<file path="config.mk">
export PLATFORM = ihp-sg13g2
export DESIGN_NAME = core_memory_arbiter
export DESIGN_NICKNAME = d
export VERILOG_FILES = /design/src/rtl/core_memory_arbiter_pkg.sv /design/src/rtl/core_memory_arbiter_timeout.sv /design/src/rtl/core_memory_arbiter.sv
export SDC_FILE = /design/constraint.sdc
export NUM_CORES = 1
export LEC_CHECK = 0
export BUFFER_PORTS_ARGS = -buffer_cell sg13g2_buf_2
export CAP_MARGIN = 20
export CORE_MARGIN = 25
export CORE_UTILIZATION = 55
export CTS_CLUSTER_DIAMETER = 50
export DETAILED_ROUTE_END_ITERATION = 8
export PLACE_DENSITY = 0.88
export SYNTH_ARGS = -nofsm -noshare
export SYNTH_HDL_FRONTEND = slang
export SYNTH_SLANG_ARGS = --single-unit
</file>
<file path="constraint.sdc">
create_clock -name clk -period 2.28 [get_ports clk]
set_clock_uncertainty 0.05 [all_clocks]
set_input_delay 0.456 -clock clk [delete_from_list [all_inputs] [get_ports clk]]
set_output_delay 0.456 -clock clk [all_outputs]
set_load 0.01 [all_outputs]
</file>
<file path="src/rtl/core_memory_arbiter_pkg.sv">
// Shared types and constants for the core memory arbiter: FSM state encoding,
// bus widths and the read value returned on a timed-out access.
package core_memory_arbiter_pkg;

    localparam int ADDR_WIDTH = 32;
    localparam int DATA_WIDTH = 32;

    localparam logic [DATA_WIDTH-1:0] MEM_ERROR_DATA = 32'hFFFF_FFFF;

    typedef enum logic [2:0] {
        ARB_IDLE,
        ARB_INSTR_ACTIVE,
        ARB_DATA_ACTIVE,
        ARB_INSTR_DONE,
        ARB_DATA_DONE
    } arb_state_t;

endpackage

</file>
<file path="src/rtl/core_memory_arbiter_timeout.sv">
// Bus watchdog: counts unacknowledged active cycles and flags expiry on the
// last allowed cycle so the arbiter can force an error completion.
module memory_timeout_counter #(
    parameter int TIMEOUT_CYCLES = 255
) (
    input  logic clk,
    input  logic rst,
    input  logic clear,
    input  logic enable,
    output logic expired
);

    logic [15:0] count_reg;

    always_ff @(posedge clk) begin
        if (rst || clear) begin
            count_reg <= '0;
        end else if (enable) begin
            count_reg <= count_reg + 16'd1;
        end
    end

    // Expiry is seen during the N-th active cycle, giving exactly N cycles of wait.
    assign expired = (count_reg == 16'(TIMEOUT_CYCLES - 1));

endmodule

</file>
<file path="src/rtl/core_memory_arbiter.sv">
// Round-robin arbiter sharing one external memory port between instruction
// fetch and data load/store, with a watchdog that forces error completion.
module core_memory_arbiter
    import core_memory_arbiter_pkg::*;
#(
    parameter int TIMEOUT_CYCLES = 255
) (
    input  logic                  clk,
    input  logic                  rst,
    input  logic                  instr_request,
    input  logic [ADDR_WIDTH-1:0] instr_address,
    output logic [DATA_WIDTH-1:0] instr_readData,
    output logic                  instr_busy,
    output logic                  instr_error,
    input  logic                  data_request,
    input  logic                  data_writeEnable,
    input  logic [3:0]            data_byteSelect,
    input  logic [ADDR_WIDTH-1:0] data_address,
    input  logic [DATA_WIDTH-1:0] data_writeData,
    output logic [DATA_WIDTH-1:0] data_readData,
    output logic                  data_busy,
    output logic                  data_error,
    output logic                  mem_cycle,
    output logic                  mem_writeEnable,
    output logic [3:0]            mem_byteSelect,
    output logic [ADDR_WIDTH-1:0] mem_address,
    output logic [DATA_WIDTH-1:0] mem_writeData,
    input  logic [DATA_WIDTH-1:0] mem_readData,
    input  logic                  mem_ack
);

    arb_state_t            state_reg, state_next;
    logic                  last_grant_data_reg, last_grant_data_next;
    logic [ADDR_WIDTH-1:0] addr_reg, addr_next;
    logic                  we_reg, we_next;
    logic [3:0]            bs_reg, bs_next;
    logic [DATA_WIDTH-1:0] wd_reg, wd_next;
    logic [DATA_WIDTH-1:0] instr_rd_reg, instr_rd_next;
    logic [DATA_WIDTH-1:0] data_rd_reg, data_rd_next;
    logic                  instr_err_reg, instr_err_next;
    logic                  data_err_reg, data_err_next;

    logic active;
    logic expired;

    assign active = (state_reg == ARB_INSTR_ACTIVE) || (state_reg == ARB_DATA_ACTIVE);

    memory_timeout_counter #(
        .TIMEOUT_CYCLES(TIMEOUT_CYCLES)
    ) u_timeout (
        .clk    (clk),
        .rst    (rst),
        .clear  (state_reg == ARB_IDLE),
        .enable (active && !mem_ack),
        .expired(expired)
    );

    always_ff @(posedge clk) begin
        if (rst) begin
            state_reg           <= ARB_IDLE;
            last_grant_data_reg <= 1'b0;
            addr_reg            <= '0;
            we_reg              <= 1'b0;
            bs_reg              <= '0;
            wd_reg              <= '0;
            instr_rd_reg        <= '0;
            data_rd_reg         <= '0;
            instr_err_reg       <= 1'b0;
            data_err_reg        <= 1'b0;
        end else begin
            state_reg           <= state_next;
            last_grant_data_reg <= last_grant_data_next;
            addr_reg            <= addr_next;
            we_reg              <= we_next;
            bs_reg              <= bs_next;
            wd_reg              <= wd_next;
            instr_rd_reg        <= instr_rd_next;
            data_rd_reg         <= data_rd_next;
            instr_err_reg       <= instr_err_next;
            data_err_reg        <= data_err_next;
        end
    end

    always_comb begin
        state_next           = state_reg;
        last_grant_data_next = last_grant_data_reg;
        addr_next            = addr_reg;
        we_next              = we_reg;
        bs_next              = bs_reg;
        wd_next              = wd_reg;
        instr_rd_next        = instr_rd_reg;
        data_rd_next         = data_rd_reg;
        instr_err_next       = 1'b0;
        data_err_next        = 1'b0;

        case (state_reg)
            ARB_IDLE: begin
                // Data wins when alone or when instruction fetch was granted last.
                if (data_request && (!instr_request || !last_grant_data_reg)) begin
                    state_next           = ARB_DATA_ACTIVE;
                    last_grant_data_next = 1'b1;
                    addr_next            = data_address;
                    we_next              = data_writeEnable;
                    bs_next              = data_byteSelect;
                    wd_next              = data_writeData;
                end else if (instr_request) begin
                    state_next           = ARB_INSTR_ACTIVE;
                    last_grant_data_next = 1'b0;
                    addr_next            = instr_address;
                    we_next              = 1'b0;
                    bs_next              = 4'hF;
                    wd_next              = '0;
                end
            end
            ARB_INSTR_ACTIVE: begin
                // A requester that has withdrawn gets neither data nor an error.
                if (mem_ack) begin
                    state_next = ARB_INSTR_DONE;
                    if (instr_request) instr_rd_next = mem_readData;
                end else if (expired) begin
                    state_next = ARB_INSTR_DONE;
                    if (instr_request) begin
                        instr_rd_next  = MEM_ERROR_DATA;
                        instr_err_next = 1'b1;
                    end
                end
            end
            ARB_DATA_ACTIVE: begin
                if (mem_ack) begin
                    state_next = ARB_DATA_DONE;
                    if (data_request) data_rd_next = mem_readData;
                end else if (expired) begin
                    state_next = ARB_DATA_DONE;
                    if (data_request) begin
                        data_rd_next  = MEM_ERROR_DATA;
                        data_err_next = 1'b1;
                    end
                end
            end
            ARB_INSTR_DONE: state_next = ARB_IDLE;
            ARB_DATA_DONE:  state_next = ARB_IDLE;
            default:        state_next = ARB_IDLE;
        endcase
    end

    assign mem_cycle       = active;
    assign mem_writeEnable = we_reg;
    assign mem_byteSelect  = bs_reg;
    assign mem_address     = addr_reg;
    assign mem_writeData   = wd_reg;

    assign instr_readData = instr_rd_reg;
    assign data_readData  = data_rd_reg;
    assign instr_error    = instr_err_reg;
    assign data_error     = data_err_reg;

    assign instr_busy = instr_request && (state_reg != ARB_INSTR_DONE);
    assign data_busy  = data_request  && (state_reg != ARB_DATA_DONE);

endmodule

</file>
==> results of run 1 <==
how the worst min path moves through the flow:
stage	start	end	slack, ns	cells after the start
floorplan	last_grant_data_reg	last_grant_data_reg	0.24	2
global placement	mem_writeEnable	mem_writeEnable	0.24	2
detailed placement	data_readData[16]	data_readData[16]	0.24	2
CTS	data_byteSelect[2]	mem_byteSelect[2]	0.20	3
global route	data_byteSelect[1]	mem_byteSelect[1]	0.17	3
finish	data_byteSelect[2]	mem_byteSelect[2]	0.21	3
Yosys cell counts (3+ instances only):
master    instances
mux2_1           32
nand4_1          10
dfrbpq_1        155
nor2_1          147
a221oi_1         68
a22oi_1          33
buf_4             5
xnor2_1           4
xor2_1           13
buf_1            44
and2_1           12
and3_1            3
buf_2             9
nand2_1           5
buf_8             3
nand2b_1          3
nor3_1           37
inv_1            78
a21oi_1           5
layout make-up:
type	instances	share of cell area, %
clock buffers	49	8.40
clock inverters	5	0.152
inverters	78	2.37
multi-input cells	391	23.2
flip-flops and latches	155	42.4
tie cells	155	6.29
repair buffers	353	17.1
critical path: cells and delay by family, from the launching register on:
family	cells	cell delay, ns
compound gates	2	0.47
flops	1	0.20
buf+inv	2	0.35
simple gates	3	0.50
layer usage:
metal / global-route usage, % / vias up
Metal1: - / 3335
Metal2: 30.9 / 3154
Metal3: 15.7 / 270
Metal4: 0.455 / 0
Metal5: 0 / -
power by group through the flow:
stage	Sequential (mW)	Combinational (mW)	Clock [mW]
2_1_floorplan	4.11	0.424	0
3_3_place_gp	4.08	0.835	0
3_5_place_dp	4.08	0.858	0
4_1_cts	4.06	0.887	3.01
5_1_grt	4.08	0.973	3.15
6_report	4.06	0.895	3.00
cells by family after synthesis:
kind of cell              Yosys count  share of synthesized area (%)
xor gates and xnor gates           17                           1.94
buffers and inverters             139                           7.61
other                               1                         0.0570
AOI/OAI and AO/OA                 109                           11.2
DFF                               155                           59.7
and+or+nand+nor                   233                           15.0
muxes                              32                           4.56
through the flow:
stage               total power, mW  hold WS [ns]  setup slack [ns]
floorplan                      4.54         0.244             0.881
global placement               4.91         0.240             0.604
detailed placement             4.94         0.243             0.572
CTS                            7.96         0.200             0.567
global route                   8.20         0.165             0.460
finish                         7.96         0.212             0.560
==> metrics.md, run 1 <==
| Metric | Value |
|---|---|
| Post-synthesis register bit count | `between 150 and 200` |
| TritonCTS clock tree | `built` |
| WS Path Type | `register to register` |
| Sw Ratio | `19.2%` |
| DP HPWL | `roughly 27000 µm` |
| Critical path's most frequent cell | `buf_1` |
| # clock sinks | `155` |
| Sequential cell fraction of total power | `51.1%` |
| Crit share post-route | `75.4%` |
| Crit. End Element | `register` |
| Area contributors post-synth | `dfrbpq_1 60%, nor2_1 8.4%, a221oi_1 7.8%, mux2_1 4.6%, inv_1 3.3%` |
| FP Rows | `39` |
| DRC Markers | `0` |
| Worst r2r src | `u_timeout.count_reg[10]` |
| Worst Max-Slew Pin Slew | `between 0.3 and 0.4 ns` |
| Antenna fix cells | `0` |
| Share of cells above drive strength 1 | `between 20% and 30%` |
| Die area | `0.0409 mm²` |
| Final hold vios | `0` |
| Highest net fanout along the worst path | `8` |
| WL final | `between 30000 and 40000 µm` |
| Die Wd | `202 µm` |
| Mean Syn Cell Area | `18.6 µm²` |
| Flop2flop setup slack | `0.56 ns` |
| Global route overflow | `0` |
| CTS Buffer Depth | `3` |
| DR vias | `6759` |
| R2r endpoint | `instr_readData[30]` |
| Multi-input logic area | `0.00416 mm²` |
| Vias in the first global route | `roughly 6.6k` |
| CTS Buf Count | `49` |
| WL Metal3 | `~14000 µm` |
| P&R area growth vs syn | `40.6%` |
| Type of the worst min-delay path | `input pin to register` |
| Final Cell Area | `0.0179 mm²` |
| Worst relative slew slack | `87.6%` |
| Util after Layout | `80.0%` |
| CP Cell Sequence | `nor4_1, nand3_1, o21ai_1, nand2_2, buf_1, buf_1, a221oi_1` |
| Leakage Power | `428 nW` |
| Clk Latency, worst-skew pair | `roughly 0.37 ns` |
| Distinct cells, synth | `32` |
| Max Used Layer | `Metal4` |
| Worst setup path startpoint | `u_timeout.count_reg[10]` |
| Wire length on Metal2 | `19900 µm` |
| PD cells | `approximately 440 mW/mm²` |
| Startpoint types | `register` |
| Final max-slew violation count | `0` |
| Synth warnings | `1` |
| Clock power frac | `between 30 and 40%` |
| Initial Util | `56.9%` |
| Final min period | `roughly 1.7 ns` |
| GPL Wtd Cong | `0.592` |
| Final setup viols | `0` |
| Failing checks | `fanout limit` |
| Outcome | `complete, but fails checks` |
| Final non-filler cell total | `1186` |
| Reg area | `0.00759 mm²` |
| CTS Hold Bufs | `0` |
| Filler cells | `~800` |
| Placed Cells | `about 1.1k` |
| IO Port Bufs | `275` |
| Area share of the largest cell type after synthesis | `59.7%` |
| Syn Inst Count | `686` |
| Max-fanout violation count | `1` |
| Drt pass-1 iters | `4` |
| N_taps | `0` |
| Prevailing post-synth register cell | `dfrbpq_1` |
| Clock transition at path regs | `0.03 ns` |
| Post-CTS Setup Bufs | `0` |
| Layout net count | `1321` |
| Largest net degree at the start of global routing | `17` |
| Remaining antenna violation count after routing | `0` |
| H-tree Lvls | `5` |
| Die height | `202 µm` |
| Placed inst area | `around 0.016 mm²` |
| WL/cell | `30.1 µm` |
| Critical Path RT | `roughly 2.4 ns` |
| Max cap viols | `0` |
| Worst R2R Path Depth | `7` |
| Commonest non-fill, non-tap cells in the layout | `277 x buf_2, 155 x dfrbpq_1, 155 x tiehi, 147 x nor2_1, 83 x inv_1` |
| Crit path DAT | `1.88 ns` |
| First-pass GRT wire length | `52300 µm` |
| Seq/Total Area, Yosys | `about three fifths` |
| F_max | `0.581 GHz` |
| Crit path max-delay cell type | `a221oi_1` |
| # IOs | `around 280` |
| Unrepaired setup endpoints after global routing | `false` |
| DR iter-0 viols | `621` |
| Core area | `0.0224 mm²` |
| Pint | `6.43 mW` |
| Syn Std Cell Area | `0.0127 mm²` |
| Peak supply drop | `5890 µV` |
| Setup crit end | `instr_readData[30]` |
| Vias per cell | `5.70` |
| CP peak stage delay | `0.24 ns` |
| Final TNS setup | `0 ns` |
| Combinational Power Share | `approximately 11%` |
| Biggest area consumer among synthesized cells | `dfrbpq_1` |
| Cts repair resizes | `0` |
| CTS root buf | `buf_8` |
| P_sw | `around 1.5 mW` |
| Commonest non-fill, non-tap cell in the layout | `buf_2` |
| All-Layer GR Usage | `between 10% and 20%` |
| Initial antenna violation count | `0` |
| DR WL Metal4 | `1650 µm` |
(Power assumes the default switching activity.)
==> run 2: changes to the inputs <==
--- a/config.mk
+++ b/config.mk
@@ -8,10 +8,10 @@
 export BUFFER_PORTS_ARGS = -buffer_cell sg13g2_buf_2
 export CAP_MARGIN = 20
 export CORE_MARGIN = 25
-export CORE_UTILIZATION = 55
+export CORE_UTILIZATION = 46
 export CTS_CLUSTER_DIAMETER = 50
 export DETAILED_ROUTE_END_ITERATION = 8
-export PLACE_DENSITY = 0.88
+export PLACE_DENSITY = 0.78
 export SYNTH_ARGS = -nofsm -noshare
 export SYNTH_HDL_FRONTEND = slang
 export SYNTH_SLANG_ARGS = --single-unit
==> constraint.sdc (replaced) <==
create_clock -name clk -period 1.5 [get_ports clk]
set_clock_uncertainty 0.05 [all_clocks]
set_input_delay 0.3 -clock clk [delete_from_list [all_inputs] [get_ports clk]]
set_output_delay 0.3 -clock clk [all_outputs]
set_load 0.01 [all_outputs]
==> run 2 against run 1 <==
The run still ends with fanout limit unresolved. Flip-flop and latch count stayed put. Global-route usage shrank 2.1 points. Combinational power rose by 56%. Via count is 6.1% lower. Clock-buffer cell count did not move. Sequential share of layout area fell by 0.69 points. Final cell count is 1.9% higher. First-iteration DRC count down 44%. Core utilization is 12 points lower. Critical path type unchanged. Critical endpoint is now instr_readData[17].
==> metrics.md, run 2 (synthesis gave the netlist of run 1 again) <==
| Metric | Value |
|---|---|
| Max cap viols | `0 (unchanged)` |
| Largest net degree at the start of global routing | `17 (unchanged)` |
| Initial Util | `47.3% (was 56.9%)` |
| First-pass GRT wire length | `49100 µm (was 52300 µm)` |
| # clock sinks | `155 (unchanged)` |
| Sequential cell fraction of total power | `51.0% (was 51.1%)` |
| Reg area | `0.00759 mm² (unchanged)` |
| Clock transition at path regs | `0.03 ns (about the same)` |
| Vias in the first global route | `6702 (was 6626)` |
| Crit path max-delay cell type | `o21ai_1 (was a221oi_1)` |
| Crit. End Element | `register (unchanged)` |
| Leakage Power | `674 nW (was 428 nW)` |
| Final TNS setup | `0 ns (unchanged)` |
| Util after Layout | `67.6% (was 80.0%)` |
| Critical path's most frequent cell | `buf_4 (was buf_1)` |
| Hold path cells | `3 (unchanged)` |
| Combinational Power Share | `11.6% (was 11.2%)` |
| Crit path DAT | `1.59 ns (was 1.88 ns)` |
| Die Wd | `216 µm (was 202 µm)` |
| Pre-CTS WS | `0.0847 ns (was 0.572 ns)` |
| DR vias | `6344 (was 6759)` |
| Worst relative slew slack | `88.9% (was 87.6%)` |
| Startpoint types | `register (unchanged)` |
| Peak supply drop | `23500 µV (was 5890 µV)` |
| Final setup viols | `0 (unchanged)` |
| Core area | `0.0269 mm² (was 0.0224 mm²)` |
| Global route overflow | `0 (unchanged)` |
| CTS Hold Bufs | `0 (unchanged)` |
| WL Metal3 | `13800 µm (was 14100 µm)` |
| Antenna fix cells | `0 (unchanged)` |
| Outcome | `complete, but fails checks (unchanged)` |
| Share of cells above drive strength 1 | `29.1% (was 27.9%)` |
| Hold Slack | `0.0723 ns (was 0.212 ns)` |
| Sw Ratio | `18.6% (was 19.2%)` |
| Crit share post-route | `94.9% (was 75.4%)` |
| CTS Buf Count | `49 (unchanged)` |
| Worst R2R Path Depth | `7 (unchanged)` |
| Pint | `9.83 mW (was 6.43 mW)` |
| Commonest non-fill, non-tap cells in the layout | `287 x buf_2, 155 x dfrbpq_1, 155 x tiehi, 147 x nor2_1, 83 x inv_1 (was 277 x buf_2, 155 x dfrbpq_1, 155 x tiehi, 147 x nor2_1, 83 x inv_1)` |
| WL/cell | `27.4 µm (was 30.1 µm)` |
| F_max | `0.703 GHz (was 0.581 GHz)` |
| Initial antenna violation count | `0 (unchanged)` |
| H-tree Lvls | `5 (unchanged)` |
| Worst Max-Slew Pin Slew | `0.278 ns (was 0.311 ns)` |
| WL final | `33100 µm (was 35700 µm)` |
| DR iter-0 viols | `350 (was 621)` |
| Max-fanout violation count | `1 (unchanged)` |
| Vias per cell | `5.25 (was 5.70)` |
| Filler cells | `1267 (was 797)` |
| P_sw | `2.25 mW (was 1.53 mW)` |
| PD cells | `664 mW/mm² (was 445 mW/mm²)` |
| DRC Markers | `0 (unchanged)` |
| P&R area growth vs syn | `42.9% (was 40.6%)` |
| Critical Path RT | `1.67 ns (was 2.44 ns)` |
| CP Cell Sequence | `and4_1, nand4_1, o21ai_1, nand2_2, buf_4, buf_4, a221oi_1 (was nor4_1, nand3_1, o21ai_1, nand2_2, buf_1, buf_1, a221oi_1)` |
| Final WS setup | `0.0769 ns (was 0.560 ns)` |
| CTS Buffer Depth | `3 (unchanged)` |
| Drt pass-1 iters | `5 (was 4)` |
| Final min period | `1.42 ns (was 1.72 ns)` |
| DP HPWL | `27100 µm (about the same)` |
| Highest net fanout along the worst path | `8 (unchanged)` |
| Clk Latency, worst-skew pair | `0.36 ns (was 0.37 ns)` |
| Die area | `0.0468 mm² (was 0.0409 mm²)` |
| Final Cell Area | `0.0182 mm² (was 0.0179 mm²)` |
| CP peak stage delay | `0.23 ns (was 0.24 ns)` |
| TritonCTS clock tree | `built (unchanged)` |
| Final hold vios | `0 (unchanged)` |
| All-Layer GR Usage | `9.21% (was 11.3%)` |
| Final max-slew violation count | `0 (unchanged)` |
| N_taps | `0 (unchanged)` |
| Commonest non-fill, non-tap cell in the layout | `buf_2 (unchanged)` |
| Wire length on Metal2 | `18500 µm (was 19900 µm)` |
| Multi-input logic area | `0.00417 mm² (was 0.00416 mm²)` |
| Type of the worst min-delay path | `input pin to register (unchanged)` |
| Layout net count | `1344 (was 1321)` |
| Clock power frac | `37.4% (was 37.7%)` |
| WS Path Type | `register to register (unchanged)` |
| DR WL Metal4 | `771 µm (was 1650 µm)` |
| Remaining antenna violation count after routing | `0 (unchanged)` |
| Failing checks | `fanout limit (unchanged)` |
| GPL Wtd Cong | `0.573 (was 0.592)` |
| # IOs | `276 (unchanged)` |
| FP Rows | `43 (was 39)` |
| IO Port Bufs | `275 (unchanged)` |
| Die height | `216 µm (was 202 µm)` |
| Placed inst area | `0.0166 mm² (was 0.0164 mm²)` |
| CTS root buf | `buf_8 (unchanged)` |
## run 2: changes by cell type in the layout (fill, tap and decap cells not counted), sizes merged
cell,change
buf,+23
## run 2: what timing repair did
| item | CTS | global route |
|---|---|---|
| endpoints found under the setup margin | 0 | 27 |
| setup buffers | 0 | 2 |
| resized for setup | 0 | 2 |
## run 2: area by class of cell
type | count | area share (%)
multi-input combinational | 391 | 22.9
tie | 155 | 6.18
clock buffer | 49 | 8.27
inverter | 78 | 2.33
timing repair buffer | 376 | 18.4
sequential | 155 | 41.7
clock inverter | 5 | 0.150
## run 2: metal layers
layer,GRT usage (%),part of all wire (%),vias to the layer above
Metal1,-,-,3373
Metal2,24.0,56,2846
Metal3,13.9,42,123
Metal4,0,2.3,2
Metal5,0,0.048,-
## run 2: final timing paths
| check | from | endpoint | slack [ns] |
|---|---|---|---|
| max | u_timeout.count_reg[6] | instr_readData[17] | 0.08 |
| min | data_byteSelect[1] | mem_byteSelect[1] | 0.07 |
| max reg2reg | u_timeout.count_reg[6] | instr_readData[17] | 0.08 |
| min reg2reg | instr_readData[6] | instr_readData[6] | 0.25 |
## run 2: critical path, delay by kind of cell (launching register included)
family	cells	cell delay [ns]
AO/OA/AOI/OAI	2	0.39
buffers and inverters	2	0.22
flip-flops	1	0.20
AND/OR/NAND/NOR	3	0.43
## run 2: power groups by stage
stage          Sequential [mW]  Clock, mW  Combinational, mW
6_report                  6.16       4.52               1.40
5_1_grt                   6.19       4.76               1.53
4_1_cts                   6.17       4.56               1.40
3_5_place_dp              6.21          0               1.38
3_3_place_gp              6.20          0               1.36
2_1_floorplan             6.25          0              0.645
## run 2: per-stage QoR
| stage | total power, mW | std cells |
|---|---|---|
| 4_1_cts | 12.1 | 1207 |
| 5_1_grt | 12.5 | 1209 |
| 3_5_place_dp | 7.59 | 1153 |
| 6_report | 12.1 | 1209 |
| 2_1_floorplan | 6.89 | 840 |
| 3_3_place_gp | 7.56 | 1153 |
==> run 3: changes to the inputs <==
--- a/config.mk
+++ b/config.mk
@@ -9,6 +9,7 @@
 export CAP_MARGIN = 20
 export CORE_MARGIN = 25
 export CORE_UTILIZATION = 46
+export CTS_BUF_LIST = sg13g2_buf_16
 export CTS_CLUSTER_DIAMETER = 50
 export DETAILED_ROUTE_END_ITERATION = 8
 export PLACE_DENSITY = 0.78
==> run 3 against run 2 <==
The run still ends with fanout limit unresolved. Final cell count about the same. Global-route usage rose by 0.33 points. Cell area grew 4.0%. Combinational power about the same. Routed wire length up 3.6%. Critical path depth stayed put. Core utilization increased by 2.7 points. Worst setup slack better by 0.0065 ns. Flip-flop and latch count unchanged. Power up 15%. Sequential power hardly changed. Hold slack improved by 0.080 ns.
==> metrics.md, run 3 (synthesis gave the netlist of run 1 again) <==
| Metric | Value |
|---|---|
| Peak supply drop | `12700 µV (was 23500 µV)` |
| Crit path DAT | `1.50 ns (was 1.59 ns)` |
| DRC Markers | `0 (unchanged)` |
| Commonest non-fill, non-tap cell in the layout | `buf_2 (unchanged)` |
| Antenna fix cells | `0 (unchanged)` |
| DR iter-0 viols | `367 (was 350)` |
| F_max | `0.706 GHz (was 0.703 GHz)` |
| CTS Hold Bufs | `0 (unchanged)` |
| Vias per cell | `5.31 (was 5.25)` |
| CTS Buf Count | `49 (unchanged)` |
| CTS Buffer Depth | `3 (unchanged)` |
| WL/cell | `28.4 µm (was 27.4 µm)` |
| Clk Latency, worst-skew pair | `0.29 ns (was 0.36 ns)` |
| N_taps | `0 (unchanged)` |
| Max-fanout violation count | `1 (unchanged)` |
| DR vias | `6429 (was 6344)` |
| Crit. End Element | `register (unchanged)` |
| Share of cells above drive strength 1 | `29.1% (about the same)` |
| WL Metal3 | `13900 µm (was 13800 µm)` |
| Reg area | `0.00759 mm² (unchanged)` |
| Die area | `0.0468 mm² (unchanged)` |
| Multi-input logic area | `0.00417 mm² (unchanged)` |
| Wire length on Metal2 | `19700 µm (was 18500 µm)` |
| P&R area growth vs syn | `48.7% (was 42.9%)` |
| Final max-slew violation count | `0 (unchanged)` |
| Filler cells | `1174 (was 1267)` |
| Drt pass-1 iters | `4 (was 5)` |
| Final non-filler cell total | `1210 (was 1209)` |
| Critical Path RT | `1.58 ns (was 1.67 ns)` |
| CTS root buf | `buf_16 (was buf_8)` |
| Worst relative slew slack | `88.6% (was 88.9%)` |
| Die height | `216 µm (unchanged)` |
| Failing checks | `fanout limit (unchanged)` |
| Commonest non-fill, non-tap cells in the layout | `287 x buf_2, 155 x dfrbpq_1, 155 x tiehi, 147 x nor2_1, 83 x inv_1 (unchanged)` |
| # IOs | `276 (unchanged)` |
| Initial Util | `47.3% (unchanged)` |
| Core area | `0.0269 mm² (unchanged)` |
| Final TNS setup | `0 ns (unchanged)` |
| Die Wd | `216 µm (unchanged)` |
| IO Port Bufs | `275 (unchanged)` |
| Hold Slack | `0.153 ns (was 0.0723 ns)` |
| # clock sinks | `155 (unchanged)` |
| Clock transition at path regs | `0.02 ns (was 0.03 ns)` |
| Outcome | `complete, but fails checks (unchanged)` |
| H-tree Lvls | `5 (unchanged)` |
| Pre-CTS WS | `0.0847 ns (unchanged)` |
| Remaining antenna violation count after routing | `0 (unchanged)` |
| Highest net fanout along the worst path | `4 (was 8)` |
| Initial antenna violation count | `0 (unchanged)` |
| Startpoint types | `register (unchanged)` |
| All-Layer GR Usage | `9.54% (was 9.21%)` |
| Final WS setup | `0.0834 ns (was 0.0769 ns)` |
| WL final | `34300 µm (was 33100 µm)` |
| DP HPWL | `27100 µm (unchanged)` |
| PD cells | `737 mW/mm² (was 664 mW/mm²)` |
| Vias in the first global route | `6739 (was 6702)` |
| Type of the worst min-delay path | `input pin to register (unchanged)` |
| Global route overflow | `0 (unchanged)` |
| Final hold vios | `0 (unchanged)` |
| Final Power | `14.0 mW (was 12.1 mW)` |
| WS Path Type | `register to register (unchanged)` |
| Largest net degree at the start of global routing | `17 (unchanged)` |
| Final setup viols | `0 (unchanged)` |
| Worst Max-Slew Pin Slew | `0.286 ns (was 0.278 ns)` |
| GPL Wtd Cong | `0.573 (unchanged)` |
| Layout net count | `1345 (was 1344)` |
| FP Rows | `43 (unchanged)` |
| Max cap viols | `0 (unchanged)` |
| First-pass GRT wire length | `50600 µm (was 49100 µm)` |
| Crit share post-route | `94.4% (was 94.9%)` |
| Placed Cells | `1153 (unchanged)` |
| DR WL Metal4 | `735 µm (was 771 µm)` |
| Final min period | `1.42 ns (about the same)` |
| TritonCTS clock tree | `built (unchanged)` |
| Leakage Power | `657 nW (was 674 nW)` |
==> run 3: per-layer routing <==
| layer | vias to the layer above | track usage [%] | part of all wire [%] |
|---|---|---|---|
| Metal5 | - | 0 | 0 |
| Metal3 | 114 | 13.9 | 40 |
| Metal4 | 0 | 0 | 2.1 |
| Metal1 | 3375 | - | - |
| Metal2 | 2940 | 25.5 | 57 |
==> run 3: worst max-delay path, cell delays in order, from the launching register on <==
cell and delay (ns):
dfrbpq_1 0.20, and4_1 0.18, nand4_1 0.12, o21ai_1 0.22, nand2_2 0.14, buf_1 0.10, buf_1 0.09, a221oi_1 0.17
==> run 3: path summary, 6_finish.rpt <==
check	slack, ns	cells after the start	startpoint	to
worst max-delay path	0.08	7	u_timeout.count_reg[6]	instr_readData[9]
worst max register to register	0.08	7	u_timeout.count_reg[6]	instr_readData[9]
worst min-delay path	0.15	3	data_byteSelect[1]	mem_byteSelect[1]
worst min register to register	0.25	2	instr_readData[6]	instr_readData[6]
==> run 3: power by group <==
part	switching (mW)	total, mW	internal, mW
Sequential	0.117	6.18	6.06
Clock	1.64	6.37	4.73
Combinational	0.793	1.41	0.613
==> run 3: layout make-up <==
| type | instances | area share [%] |
|---|---|---|
| flip-flops and latches | 155 | 40.1 |
| multi-input cells | 391 | 22.0 |
| repair buffers | 377 | 17.8 |
| clock buffers | 49 | 11.7 |
| tie cells | 155 | 5.94 |
| inverters | 78 | 2.24 |
| clock inverters | 5 | 0.144 |
==> run 3: timing repair <==
item	in CTS	in global routing
setup buffers	0	3
setup endpoints to repair	0	36
gates resized for setup	0	3
==> run 3: per-stage QoR <==
stage | area [µm²] | util [%]
2_1_floorplan | 13800 | -
3_3_place_gp | 16600 | 61.8
3_5_place_dp | 16600 | 61.8
4_1_cts | 18900 | 70.2
5_1_grt | 18900 | 70.3
6_report | 18900 | 70.3
